[src/rtl/bcd_tick_pkg.sv]
// Shared types and seven-segment constants for the BCD tick counter.
// Segment byte layout is {dp,g,f,e,d,c,b,a}, active low, dp always off.
package bcd_tick_pkg;

    typedef logic [3:0] bcd_digit_t;

    localparam logic [7:0] SEG_0     = 8'hC0;
    localparam logic [7:0] SEG_1     = 8'hF9;
    localparam logic [7:0] SEG_2     = 8'hA4;
    localparam logic [7:0] SEG_3     = 8'hB0;
    localparam logic [7:0] SEG_4     = 8'h99;
    localparam logic [7:0] SEG_5     = 8'h92;
    localparam logic [7:0] SEG_6     = 8'h82;
    localparam logic [7:0] SEG_7     = 8'hF8;
    localparam logic [7:0] SEG_8     = 8'h80;
    localparam logic [7:0] SEG_9     = 8'h90;
    localparam logic [7:0] SEG_BLANK = 8'hFF;

    // Active-low segment pattern for one BCD digit; anything else blanks.
    function automatic logic [7:0] seg_decode(input bcd_digit_t d);
        logic [7:0] pattern;
        case (d)
            4'd0:    pattern = SEG_0;
            4'd1:    pattern = SEG_1;
            4'd2:    pattern = SEG_2;
            4'd3:    pattern = SEG_3;
            4'd4:    pattern = SEG_4;
            4'd5:    pattern = SEG_5;
            4'd6:    pattern = SEG_6;
            4'd7:    pattern = SEG_7;
            4'd8:    pattern = SEG_8;
            4'd9:    pattern = SEG_9;
            default: pattern = SEG_BLANK;
        endcase
        return pattern;
    endfunction

endpackage

[src/rtl/bcd_digit.sv]
// One BCD digit of the counter chain. A digit moves only when the chain
// steps and the lower digits carry (up) or borrow (down) into it.
module bcd_digit
    import bcd_tick_pkg::*;
(
    input  logic       clock,
    input  logic       reset,
    input  logic       clear,
    input  logic       step,
    input  logic       down,
    input  logic       carry_in,
    output bcd_digit_t digit,
    output logic       carry_out
);

    bcd_digit_t digit_reg;
    bcd_digit_t digit_next;
    logic       at_limit;

    // A digit at its rollover value passes the carry/borrow upward.
    always_comb begin
        at_limit  = down ? (digit_reg == 4'd0) : (digit_reg >= 4'd9);
        carry_out = carry_in & at_limit;
    end

    // Next value; out-of-range codes fold back into 0..9.
    always_comb begin
        digit_next = digit_reg;
        if (step && carry_in) begin
            if (down) begin
                if (digit_reg == 4'd0 || digit_reg > 4'd9)
                    digit_next = 4'd9;
                else
                    digit_next = digit_reg - 4'd1;
            end else begin
                if (digit_reg >= 4'd9)
                    digit_next = 4'd0;
                else
                    digit_next = digit_reg + 4'd1;
            end
        end
    end

    // Digit register with reset and clear taking priority over stepping.
    always_ff @(posedge clock) begin
        if (reset || clear)
            digit_reg <= 4'd0;
        else
            digit_reg <= digit_next;
    end

    assign digit = digit_reg;

endmodule

[src/rtl/bcd_tick_counter.sv]
// Prescaled up/down BCD counter with tick, wrap and toggling led outputs.
// Define BCD_TICK_SEG_EN to drive seg from a per-digit seven-segment decode;
// otherwise seg is tied to all ones (all segments off).
module bcd_tick_counter
    import bcd_tick_pkg::*;
#(
    parameter int DIGITS   = 2,
    parameter int DIV_SLOW = 2500000,
    parameter int DIV_FAST = 1000000
) (
    input  logic                  clock,
    input  logic                  reset,
    input  logic                  run,
    input  logic                  fast,
    input  logic                  down,
    input  logic                  clear,
    output logic [4*DIGITS-1:0]   bcd,
    output logic                  tick,
    output logic                  wrap,
    output logic                  led,
    output logic [8*DIGITS-1:0]   seg
);

    localparam int PW = $clog2(DIV_SLOW);
    localparam logic [PW-1:0] LAST_SLOW = PW'(DIV_SLOW - 1);
    localparam logic [PW-1:0] LAST_FAST = PW'(DIV_FAST - 1);

    logic [PW-1:0] p_reg;
    logic [PW-1:0] p_next;
    logic [PW-1:0] p_last;
    logic          step;
    logic          tick_reg;
    logic          wrap_reg;
    logic          led_reg;
    logic [DIGITS:0] carry;
    bcd_digit_t    digit_val [DIGITS];

    // Step when the prescaler has reached (or, after a slow-to-fast switch,
    // passed) the last count of the active divisor.
    always_comb begin
        p_last = fast ? LAST_FAST : LAST_SLOW;
        step   = run & (p_reg >= p_last);
        p_next = p_reg;
        if (run)
            p_next = step ? '0 : p_reg + PW'(1);
    end

    // Prescaler and pulse/led registers; reset and clear win over a step.
    always_ff @(posedge clock) begin
        if (reset || clear) begin
            p_reg    <= '0;
            tick_reg <= 1'b0;
            wrap_reg <= 1'b0;
            led_reg  <= 1'b0;
        end else begin
            p_reg    <= p_next;
            tick_reg <= step;
            wrap_reg <= step & carry[DIGITS];
            if (step)
                led_reg <= ~led_reg;
        end
    end

    assign carry[0] = 1'b1;

    genvar gi;
    generate
        for (gi = 0; gi < DIGITS; gi = gi + 1) begin : g_digit
            bcd_digit u_digit (
                .clock     (clock),
                .reset     (reset),
                .clear     (clear),
                .step      (step),
                .down      (down),
                .carry_in  (carry[gi]),
                .digit     (digit_val[gi]),
                .carry_out (carry[gi+1])
            );
            assign bcd[4*gi +: 4] = digit_val[gi];
        end
    endgenerate

`ifdef BCD_TICK_SEG_EN
    generate
        for (gi = 0; gi < DIGITS; gi = gi + 1) begin : g_seg
            assign seg[8*gi +: 8] = seg_decode(digit_val[gi]);
        end
    endgenerate
`else
    assign seg = {(8*DIGITS){1'b1}};
`endif

    assign tick = tick_reg;
    assign wrap = wrap_reg;
    assign led  = led_reg;

endmodule

[config.mk]
export PLATFORM = ihp-sg13g2
export DESIGN_NAME = bcd_tick_counter
export DESIGN_NICKNAME = d
export VERILOG_FILES = /design/src/rtl/bcd_tick_pkg.sv /design/src/rtl/bcd_digit.sv /design/src/rtl/bcd_tick_counter.sv
export SDC_FILE = /design/constraint.sdc
export NUM_CORES = 1
export LEC_CHECK = 0
export BUFFER_PORTS_ARGS = -buffer_cell sg13g2_buf_2
export CELL_PAD_IN_SITES_DETAIL_PLACEMENT = 1
export CELL_PAD_IN_SITES_GLOBAL_PLACEMENT = 1
export CORE_MARGIN = 35
export CORE_UTILIZATION = 30
export DETAILED_ROUTE_END_ITERATION = 10
export PLACE_DENSITY_LB_ADDON = 0.1
export RECOVER_POWER = 100
export SYNTH_ARGS = -nofsm -noshare
export SYNTH_HDL_FRONTEND = slang
export SYNTH_SLANG_ARGS = --single-unit
export TNS_END_PERCENT = 10
[constraint.sdc]
create_clock -name clock -period 1.4 [get_ports clock]
set_input_delay 0.28 -clock clock [delete_from_list [all_inputs] [get_ports clock]]
set_output_delay 0.28 -clock clock [all_outputs]
set_load 0.005 [all_outputs]
==> results of run 1 <==
==> through the flow <==
stage	hold slack [ps]	instances	setup TNS [ps]	power, µW	setup slack [ps]
after floorplan	316.2	302	0	1347	115.2
after global placement	341.0	316	0	1352	14.33
after detailed placement	336.7	316	0	1352	4.704
after CTS	280.8	332	0	1868	99.69
after global routing	278.8	335	-3.145	1925	-2.116
final	284.4	335	0	1853	122.2
==> worst paths after layout <==
kind | slack (ps) | from | to
setup / recovery | 120 | p_reg[2] | g_digit[1].u_digit.digit[1]
hold / removal | 280 | clear | wrap
setup reg to reg | 120 | p_reg[2] | g_digit[1].u_digit.digit[1]
hold reg to reg | 350 | p_reg[4] | p_reg[4]
==> tightest hold or removal path, cell delays in order <==
cell and delay (ps):
buf_2 60, or2_1 100, nor3_1 50
==> power by group <==
| part | internal (µW) | switching, µW |
|---|---|---|
| Sequential | 1270 | 1.48 |
| Clock | 250 | 261 |
| Combinational | 20.5 | 44.9 |
| Total | 1540 | 308 |
==> placed cells by master, fill, tap and decap left out, types with 12 or more instances in the layout <==
master and instances:
dfrbpq_1 33, a21oi_1 13, inv_1 12, o21ai_1 16
nor2_1 34, nor3_1 18, buf_2 13, buf_1 30
xor2_1 13, tiehi 49, nand2_1 16, nand3_1 13
==> final cells by class <==
| class | count | area, µm² | area share (%) |
|---|---|---|---|
| tie | 49 | 355.6 | 8.082 |
| sequential | 33 | 1617 | 36.74 |
| timing repair buffer | 44 | 350.2 | 7.959 |
| clock buffer | 9 | 130.6 | 2.969 |
| multi-input combinational | 188 | 1882 | 42.76 |
| inverter | 5 | 27.22 | 0.6186 |
| clock inverter | 7 | 38.10 | 0.8660 |
==> per-layer routing <==
metal	wire [µm]	track usage [%]	share of wire, %
Metal5	0	0	0
Metal4	37	0	0.48
Metal3	3548	5.452	46
Metal2	4089	7.729	53
==> kinds of logic (layout without fill, tap and decap cells) <==
logic type	Yosys count	in the layout	share of synthesized area, %
buffers and inverters	32	65	7.116
flip-flops	33	33	42.84
AO/OA/AOI/OAI	37	37	9.758
XOR/XNOR	23	23	8.846
AND/OR/NAND/NOR	121	121	27.89
other	1	49	0.1923
multiplexers	7	7	3.365
==> timing repair <==
action / 4_1_cts / 5_1_grt
resized for setup: 0 / 1
hold buffers: 0 / 0
setup buffers: 0 / 3
setup endpoints to repair: 0 / 3
==> metrics.cfg, run 1 <==
[clock_tree]
clk_pin_slew_ps = 40
clock_path_buffers = 2
clk_latency_ps = 240
cts_made_buffers = 9
cts_tree = built
clockRootBuffer = buf_4
h-tree-depth = 3
clkSinkCount = 33

[logic_synthesis]
ys_top_cells_by_area = dfrbpq_1 43%, nor2_1 6.5%, xor2_1 5.0%
syn_area_um2 = 3774
yosysSeqAreaShare_pct = 42.84
syn_inst = 254
syn_avg_cell_area_um2 = 14.86
ys_ff_latch = 33
synthFlopType = dfrbpq_1
yosysWarnings = 1
ys_types = 31
synth_common_cells = 34 x nor2_1, 33 x dfrbpq_1, 21 x buf_1
synth_most_common_cell = nor2_1
synthDominantCellAreaShare_pct = 42.84
synth_area_leader_cell = dfrbpq_1

[worst_setup_path]
required_ps = 1520
arrival_ps = 1400
worst-setup-path-type = flip-flop to flip-flop
rr_worst_depth = 6
cpPeakStageDelay_ps = 240
cp_top_family = compound AO/OA/AOI/OAI gates
slowest_stage = dfrbpq_1
start_kind = flip-flop
crit_cells = 6
cp_cell_sequence = nand3_1 > o21ai_1 > a221oi_1 > or3_1 > a21o_2 > mux2_1
crit_fanout = 5
end_kind = flip-flop
crit_buf_inv = 0

[place]
place_hpwl_um = 6045
place.gp.congestion = 0.4755
dpl_cell_area_um2 = 4226
port_buffers = 16

[global_route]
grt_max_degree = 9
overflow = 0
antenna_found_initial = 0
grt_pass1_wl_um = 11980
grt_pass1_vias = 1867
grt_use_total_pct = 3.241

[sta]
finalHoldViolCount = 0
slew_violations = 0
relSlewSlack_pct = 89.93
skew_ps = 5.320
post-route-min-period_ps = 1278
setup_viol = 0
final.period_utilization_pct = 91.27
drv_fanout = 0
fmaxAchievable_ghz = 0.7826
rsz0062_at_grt = yes
tightest_slew_ps = 252.6

[pwr]
leakage_uw = 0.4435
vdd_ir_drop_max_mv = 5.314
powerDensity_nw_per_um2 = 421.1

[die]
rows = 28
die_h_um = 182.2
dieArea_um2 = 33180
start_util_pct = 31.88
io-pin-count = 33
die_w_um = 182.2
fp.coreArea_um2 = 11840
taps = 0

[drt]
vias = 1710
wl_um = 7675
drt_iter0_drc = 40
drc = 0
via_per_inst = 5.104
wire_per_inst_um = 22.91
final_antenna_net_count = 0
first_pass_iters = 4

[layout]
num_antenna_cells = 0
fillCellCount = 895
area_growth_pct = 16.59
stdcell_area_um2 = 4400
drive_above_1_share_pct = 8.060
largest_reg_flops = 22
nets = 336
utilization_pct = 37.17

[outcome]
status = finished, final reports clean

[min_path]
hp-class = input port to flip-flop
hold_depth = 3

[run]
max-cap-violations = 0

Power figures use the tool's default switching activity.
==> run 2: changes to the inputs <==
--- a/config.mk
+++ b/config.mk
@@ -5,12 +5,13 @@
 export SDC_FILE = /design/constraint.sdc
 export NUM_CORES = 1
 export LEC_CHECK = 0
-export BUFFER_PORTS_ARGS = -buffer_cell sg13g2_buf_2
 export CELL_PAD_IN_SITES_DETAIL_PLACEMENT = 1
 export CELL_PAD_IN_SITES_GLOBAL_PLACEMENT = 1
 export CORE_MARGIN = 35
 export CORE_UTILIZATION = 30
+export CTS_BUF_LIST = sg13g2_buf_4 sg13g2_buf_8 sg13g2_buf_16
 export DETAILED_ROUTE_END_ITERATION = 10
+export DONT_BUFFER_PORTS = 1
 export PLACE_DENSITY_LB_ADDON = 0.1
 export RECOVER_POWER = 100
 export SYNTH_ARGS = -nofsm -noshare
==> run 2 against run 1 <==
Effect of this change: hold slack got worse by 97 ps; clock skew hardly changed; maximum frequency rose by 1.8%; critical path depth up 2; global-route usage stayed put; sequential power about the same; non-clock buffer count down 18.
==> metrics.cfg, run 2 (synthesis gave the netlist of run 1 again) <==
[sta]
post-route-min-period_ps = 1256  ; -22.03 ps
whs_ps = 187.7  ; -96.73 ps
final.period_utilization_pct = 89.70  ; -1.6 points
tightest_slew_ps = 260.7  ; +8.150 ps
finalHoldViolCount = 0  ; unchanged
setup_viol = 0  ; unchanged
rsz0062_at_grt = no
fmaxAchievable_ghz = 0.7963  ; +1.8%
drv_fanout = 0  ; unchanged
skew_ps = 5.395  ; +0.07573 ps
slew_violations = 0  ; unchanged
relSlewSlack_pct = 89.60  ; -0.32 points

[place]
place.gp.congestion = 0.4756  ; about the same
port_buffers = 0  ; -16
place_hpwl_um = 6028  ; -0.27%

[die]
start_util_pct = 31.88  ; unchanged
die_h_um = 182.2  ; unchanged
die_w_um = 182.2  ; unchanged
io-pin-count = 33  ; unchanged
dieArea_um2 = 33180  ; unchanged
taps = 0  ; unchanged
fp.coreArea_um2 = 11840  ; unchanged
rows = 28  ; unchanged

[clock_tree]
clk_pin_slew_ps = 40  ; about the same
ctsHoldBuffers = 0  ; unchanged
cts_tree = built
clockRootBuffer = buf_4
clock_path_buffers = 2  ; unchanged
h-tree-depth = 3  ; unchanged
clk_latency_ps = 230  ; about the same
clkSinkCount = 33  ; unchanged
cts_made_buffers = 9  ; unchanged

[worst_setup_path]
cpMostUsedCell = nand3_1
cpPeakStageDelay_ps = 220  ; -20 ps
required_ps = 1520  ; about the same
end_kind = flip-flop
start_kind = flip-flop
crit_fanout = 5  ; unchanged
slowest_stage = dfrbpq_1
arrival_ps = 1370  ; -30 ps
worst-setup-path-type = flip-flop to flip-flop
cp_cell_sequence = nand3_1 > o21ai_1 > a221oi_1 > or3_1 > nand3_1 > buf_4 > buf_2 > nor2_1

[layout]
area_growth_pct = 13.75
utilization_pct = 36.27  ; -0.90 points
largest_reg_flops = 22  ; unchanged
final_common_cell = tiehi
layout.cells.most_common_list = 49 x tiehi, 34 x nor2_1, 32 x dfrbpq_1, 19 x buf_1, 18 x nor3_1
num_antenna_cells = 0  ; unchanged
drive_above_1_share_pct = 6.625  ; -1.4 points
nets = 318  ; -5.4%

[drt]
first_pass_iters = 4  ; unchanged
drc = 0  ; unchanged
vias = 1684  ; -1.5%
final_antenna_net_count = 0  ; unchanged
wl_um = 7640  ; -0.46%
via_per_inst = 5.312  ; +4.1%
wire_per_inst_um = 24.10  ; +5.2%
drt_iter0_drc = 34  ; -15%

[min_path]
hp-class = input port to flip-flop

[pwr]
powerDensity_nw_per_um2 = 429.2  ; +1.9%
vdd_ir_drop_max_mv = 2.706  ; -49%
power_uw = 1843  ; -0.56%
leakage_uw = 0.4548  ; +2.5%

[global_route]
antenna_found_initial = 0  ; unchanged
grt_max_degree = 18  ; +9
grt_pass1_vias = 1874  ; +0.37%
overflow = 0  ; unchanged
grt_use_total_pct = 3.241  ; unchanged
grt_pass1_wl_um = 12180  ; +1.7%

[outcome]
status = finished, final reports clean

[run]
max-cap-violations = 0  ; unchanged

run 2: cell types whose count changed in the layout (fill, tap and decap cells not counted), sizes merged:
cell and delta:
buf -18
run 2: timing repair:
action / CTS / global route
setup buffers: 2 / 1
pin swaps: 0 / 4
resized for setup: 0 / 4
endpoints found under the setup margin: 18 / 29
run 2: area by class of cell:
| type | count | area (µm²) |
|---|---|---|
| Fill cell | 875 | 7544 |
| Multi-Input combinational cell | 188 | 1882 |
| Sequential cell | 33 | 1618 |
| Tie cell | 49 | 355.6 |
| Timing Repair Buffer | 26 | 241.3 |
| Clock buffer | 9 | 130.6 |
| Clock inverter | 7 | 38.10 |
| Inverter | 5 | 27.22 |
run 2: power by group:
part / switching (µW) / internal (µW) / total [µW]
logic: 37.4 / 20.2 / 57.6
registers: 1.53 / 1270 / 1280
clock network: 258 / 251 / 509
run 2: through the flow:
step	setup WS, ps	TNS, ps	area, µm²	std cells
finish	144.2	0	4293	317
CTS	59.03	0	4267	316
global placement	9.555	0	4077	298
global route	0.05529	0	4293	317
floorplan	115.2	0	4122	302
detailed placement	-11.66	-12.53	4077	298
run 2: final timing paths:
| check | start | endpoint | slack [ps] | cells past startpoint |
|---|---|---|---|---|
| hold / removal | run | p_reg[0] | 190 | 2 |
| setup / recovery | p_reg[3] | p_reg[19] | 140 | 8 |
| hold reg to reg | p_reg[18] | p_reg[18] | 350 | 2 |
| setup reg to reg | p_reg[3] | p_reg[19] | 140 | 8 |
run 2: metal layers:
layer / GRT usage (%) / share of wire, % / vias up / routed length, µm
Metal4: 0 / 0.27 / 0 / 21
Metal3: 5.493 / 47 / 5 / 3571
Metal1: - / - / 938 / -
Metal5: 0 / 0 / - / 0
Metal2: 7.677 / 53 / 741 / 4046
run 2: critical path, delay by kind of cell, from the launching register on:
family                 cells  cell delay (ps)
and+or+nand+nor            4              440
buffers and inverters      2              230
DFF                        1              220
AOI/OAI and AO/OA          2              250
==> run 3: changes to the inputs <==
--- a/config.mk
+++ b/config.mk
@@ -5,6 +5,7 @@
 export SDC_FILE = /design/constraint.sdc
 export NUM_CORES = 1
 export LEC_CHECK = 0
+export ABC_AREA = 1
 export CELL_PAD_IN_SITES_DETAIL_PLACEMENT = 1
 export CELL_PAD_IN_SITES_GLOBAL_PLACEMENT = 1
 export CORE_MARGIN = 35
==> run 3 against run 2 <==
Effect of this change: synthesized area shrank 7.5%; clock power shrank 3%; clock skew shrank 3.9 ps; design area is the same; hold slack lost 1.8 ps; first-iteration DRC count grew 50%; critical path depth grew 5; worst setup slack lost 94 ps; via count shrank 1.0%; largest cell class is now flip-flops and latches.
==> metrics.cfg, run 3 <==
[place]
placedCellCount = 321  ; +7.7%
place.gp.congestion = 0.4910  ; +3.2%
port_buffers = 0  ; unchanged
place_hpwl_um = 5851  ; -2.9%

[worst_setup_path]
rr_worst_depth = 13  ; +5
required_ps = 1520  ; about the same
end_kind = flip-flop
start_kind = flip-flop
rr_startpoint = p_reg[2]
reg2reg_to = p_reg[15]
crit_fanout = 3  ; -2
ff2ff_setup_slack_ps = 50  ; -90 ps
arrival_ps = 1470  ; +100 ps
worst-setup-path-type = flip-flop to flip-flop

[global_route]
antenna_found_initial = 0  ; unchanged
grt_max_degree = 11  ; -7
grt_pass1_wl_um = 10950  ; -10%
grt_pass1_vias = 1832  ; -2.2%
grt_use_total_pct = 3.129  ; -0.11 points
overflow = 0  ; unchanged

[min_path]
hold_depth = 2  ; unchanged
hp-start = run
holdPathEnd = p_reg[0]
hp-class = input port to flip-flop

[drt]
wl_um = 7049  ; -7.7%
wire_per_inst_um = 20.55  ; -15%
via_per_inst = 4.860  ; -8.5%
drc = 0  ; unchanged
vias = 1667  ; -1.0%
drt_iter0_drc = 51  ; +50%
first_pass_iters = 4  ; unchanged
final_antenna_net_count = 0  ; unchanged

[logic_synthesis]
syn_avg_cell_area_um2 = 13.38  ; -9.9%
synth_area_leader_cell = dfrbpq_1
ys_ff_latch = 33  ; unchanged
yosysWarnings = 1  ; unchanged
yosysSeqAreaShare_pct = 46.29  ; +3.5 points
synthDominantCellAreaShare_pct = 46.29  ; +3.5 points
ys_types = 24  ; -23%
ys_top_cells_by_area = dfrbpq_1 46%, nand2_1 9.6%, nor2_1 7.1%
syn_inst = 261  ; +2.8%
synthFlopType = dfrbpq_1
synth_most_common_cell = nand2_1
syn_area_um2 = 3493  ; -7.5%
synth_common_cells = 46 x nand2_1, 34 x inv_1, 34 x nor2_1

[clock_tree]
cts_made_buffers = 9  ; unchanged
clk_pin_slew_ps = 40  ; about the same
h-tree-depth = 3  ; unchanged
clkSinkCount = 33  ; unchanged
clk_latency_ps = 230  ; about the same
clock_path_buffers = 2  ; unchanged
clockRootBuffer = buf_4
cts_tree = built

[pwr]
pwr-share-comb_pct = 3.2  ; about the same
p_sw_uw = 282.2  ; -5.1%
vdd_ir_drop_max_mv = 3.067  ; +13%
power.share.switching_pct = 15.44  ; -0.69 points
powerDensity_nw_per_um2 = 425.7  ; -0.82%
p_int_uw = 1545  ; about the same
pwr-share-clk_pct = 26.9  ; -0.7 points
leakage_uw = 0.3990  ; -12%
pwr-share-seq_pct = 69.9  ; +0.7 points

[sta]
relSlewSlack_pct = 94.61  ; +5.0 points
rsz0062_at_grt = yes
finalHoldViolCount = 0  ; unchanged
post-route-min-period_ps = 1350  ; +93.93 ps
fmaxAchievable_ghz = 0.7409  ; -7.0%
drv_fanout = 0  ; unchanged
final.period_utilization_pct = 96.41  ; +6.7 points
setup_viol = 0  ; unchanged
skew_ps = 1.497  ; -3.898 ps
tightest_slew_ps = 135.1  ; -125.6 ps
slew_violations = 0  ; unchanged

[layout]
largest_reg_flops = 22  ; unchanged
drive_above_1_share_pct = 15.74  ; +9.1 points
fillCellCount = 825  ; -5.7%
stdcell_count = 343  ; +8.2%
area_growth_pct = 22.91
final_common_cell = tiehi
nets = 344  ; +8.2%
register_area_um2 = 1626  ; +0.45%
multi_input_area_um2 = 1602  ; -15%
layout.cells.most_common_list = 49 x tiehi, 42 x nand2_1, 39 x inv_1, 31 x nor2_1, 28 x dfrbpq_1
utilization_pct = 39.12  ; +2.9 points
num_antenna_cells = 0  ; unchanged

[die]
rows = 27  ; -3.6%
fp.coreArea_um2 = 10970  ; -7.3%
taps = 0  ; unchanged
start_util_pct = 31.83  ; -0.054 points
dieArea_um2 = 31650  ; -4.6%
die_w_um = 177.9  ; -2.3%
io-pin-count = 33  ; unchanged
die_h_um = 177.9  ; -2.3%

[run]
max-cap-violations = 0  ; unchanged

[outcome]
status = finished, final reports clean

-- run 3: changes by cell type in the layout (fill, tap and decap cells not counted), sizes merged, moves of 5 or more --
| cell | previous run | this run |
|---|---|---|
| and2 | 10 | 3 |
| buf | 35 | 46 |
| nand2 | 16 | 51 |
| mux2 | 7 | 0 |
| nand3 | 13 | 8 |
| inv | 12 | 41 |
| xor2 | 13 | 1 |
-- run 3: power by group through the flow --
stage	clock [µW]	sequential [µW]	combinational, µW
6_report	492	1280	58.6
5_1_grt	556	1270	69.7
4_1_cts	515	1280	51.6
3_5_place_dp	0	1290	51.4
3_3_place_gp	0	1290	51.0
2_1_floorplan	0	1290	48.2
-- run 3: metrics by stage --
stage	total power [µW]	cell area [µm²]	hold slack [ps]	setup WS, ps	TNS [ps]
floorplan	1340	3881	270.2	-37.63	-37.63
global placement	1343	3986	287.6	28.35	0
detailed placement	1343	3986	294.5	-43.30	-153.4
CTS	1842	4202	188.2	-0.1332	-0.1332
global route	1900	4293	180.5	-96.13	-915.1
finish	1828	4293	185.9	50.30	0
-- run 3: final cells by class --
cell class                      instances  area share, %
Clock buffer                            9          3.043
Clock inverter                          7         0.8876
Inverter                               34          4.480
Multi-Input combinational cell        174          37.32
Sequential cell                        33          37.87
Tie cell                               49          8.284
Timing Repair Buffer                   37          8.115
-- run 3: worst max path at each step --
stage,startpoint,end,slack (ps),depth (start not counted)
3_5_place_dp,p_reg[1],p_reg[14],-40,13
3_3_place_gp,p_reg[1],p_reg[16],30,13
4_1_cts,p_reg[3],g_digit[0].u_digit.digit[0],-0.1,18
6_report,p_reg[2],p_reg[15],50,13
2_1_floorplan,p_reg[2],p_reg[16],-40,13
5_1_grt,p_reg[4],g_digit[0].u_digit.digit[3],-100,17
-- run 3: kinds of logic (layout without fill, tap and decap cells) --
kind of cell | Yosys count | count (layout) | share of synthesized area, %
and+or+nand+nor | 132 | 132 | 31.22
xor gates and xnor gates | 10 | 10 | 4.156
buffers and inverters | 53 | 87 | 9.507
other | 1 | 49 | 0.2078
DFF | 33 | 33 | 46.29
AOI/OAI and AO/OA | 32 | 32 | 8.617
-- run 3: what timing repair did --
item,in CTS,in global routing
setup endpoints to repair,7,32
resized for setup,5,19
pin swaps,4,11
setup buffers,4,2
hold buffers,0,0
-- run 3: layer usage --
layer	track usage, %	wire, µm	up-vias
Metal5	0	0	-
Metal4	0	14	0
Metal3	4.958	2970	6
Metal2	7.859	4064	708
Metal1	-	-	953
-- run 3: worst max-delay path: stages (launching register included) --
cell and delay (ps):
dfrbpq_2 190, nand2_2 50, nor2b_2 60, nand2_2 60, nor2_2 60, nand3_1 120
nor2_2 90, nand2_2 70, nor2_2 60, nand3_1 110, nor3_2 130, buf_1 110
xnor2_1 90, nor2_1 40
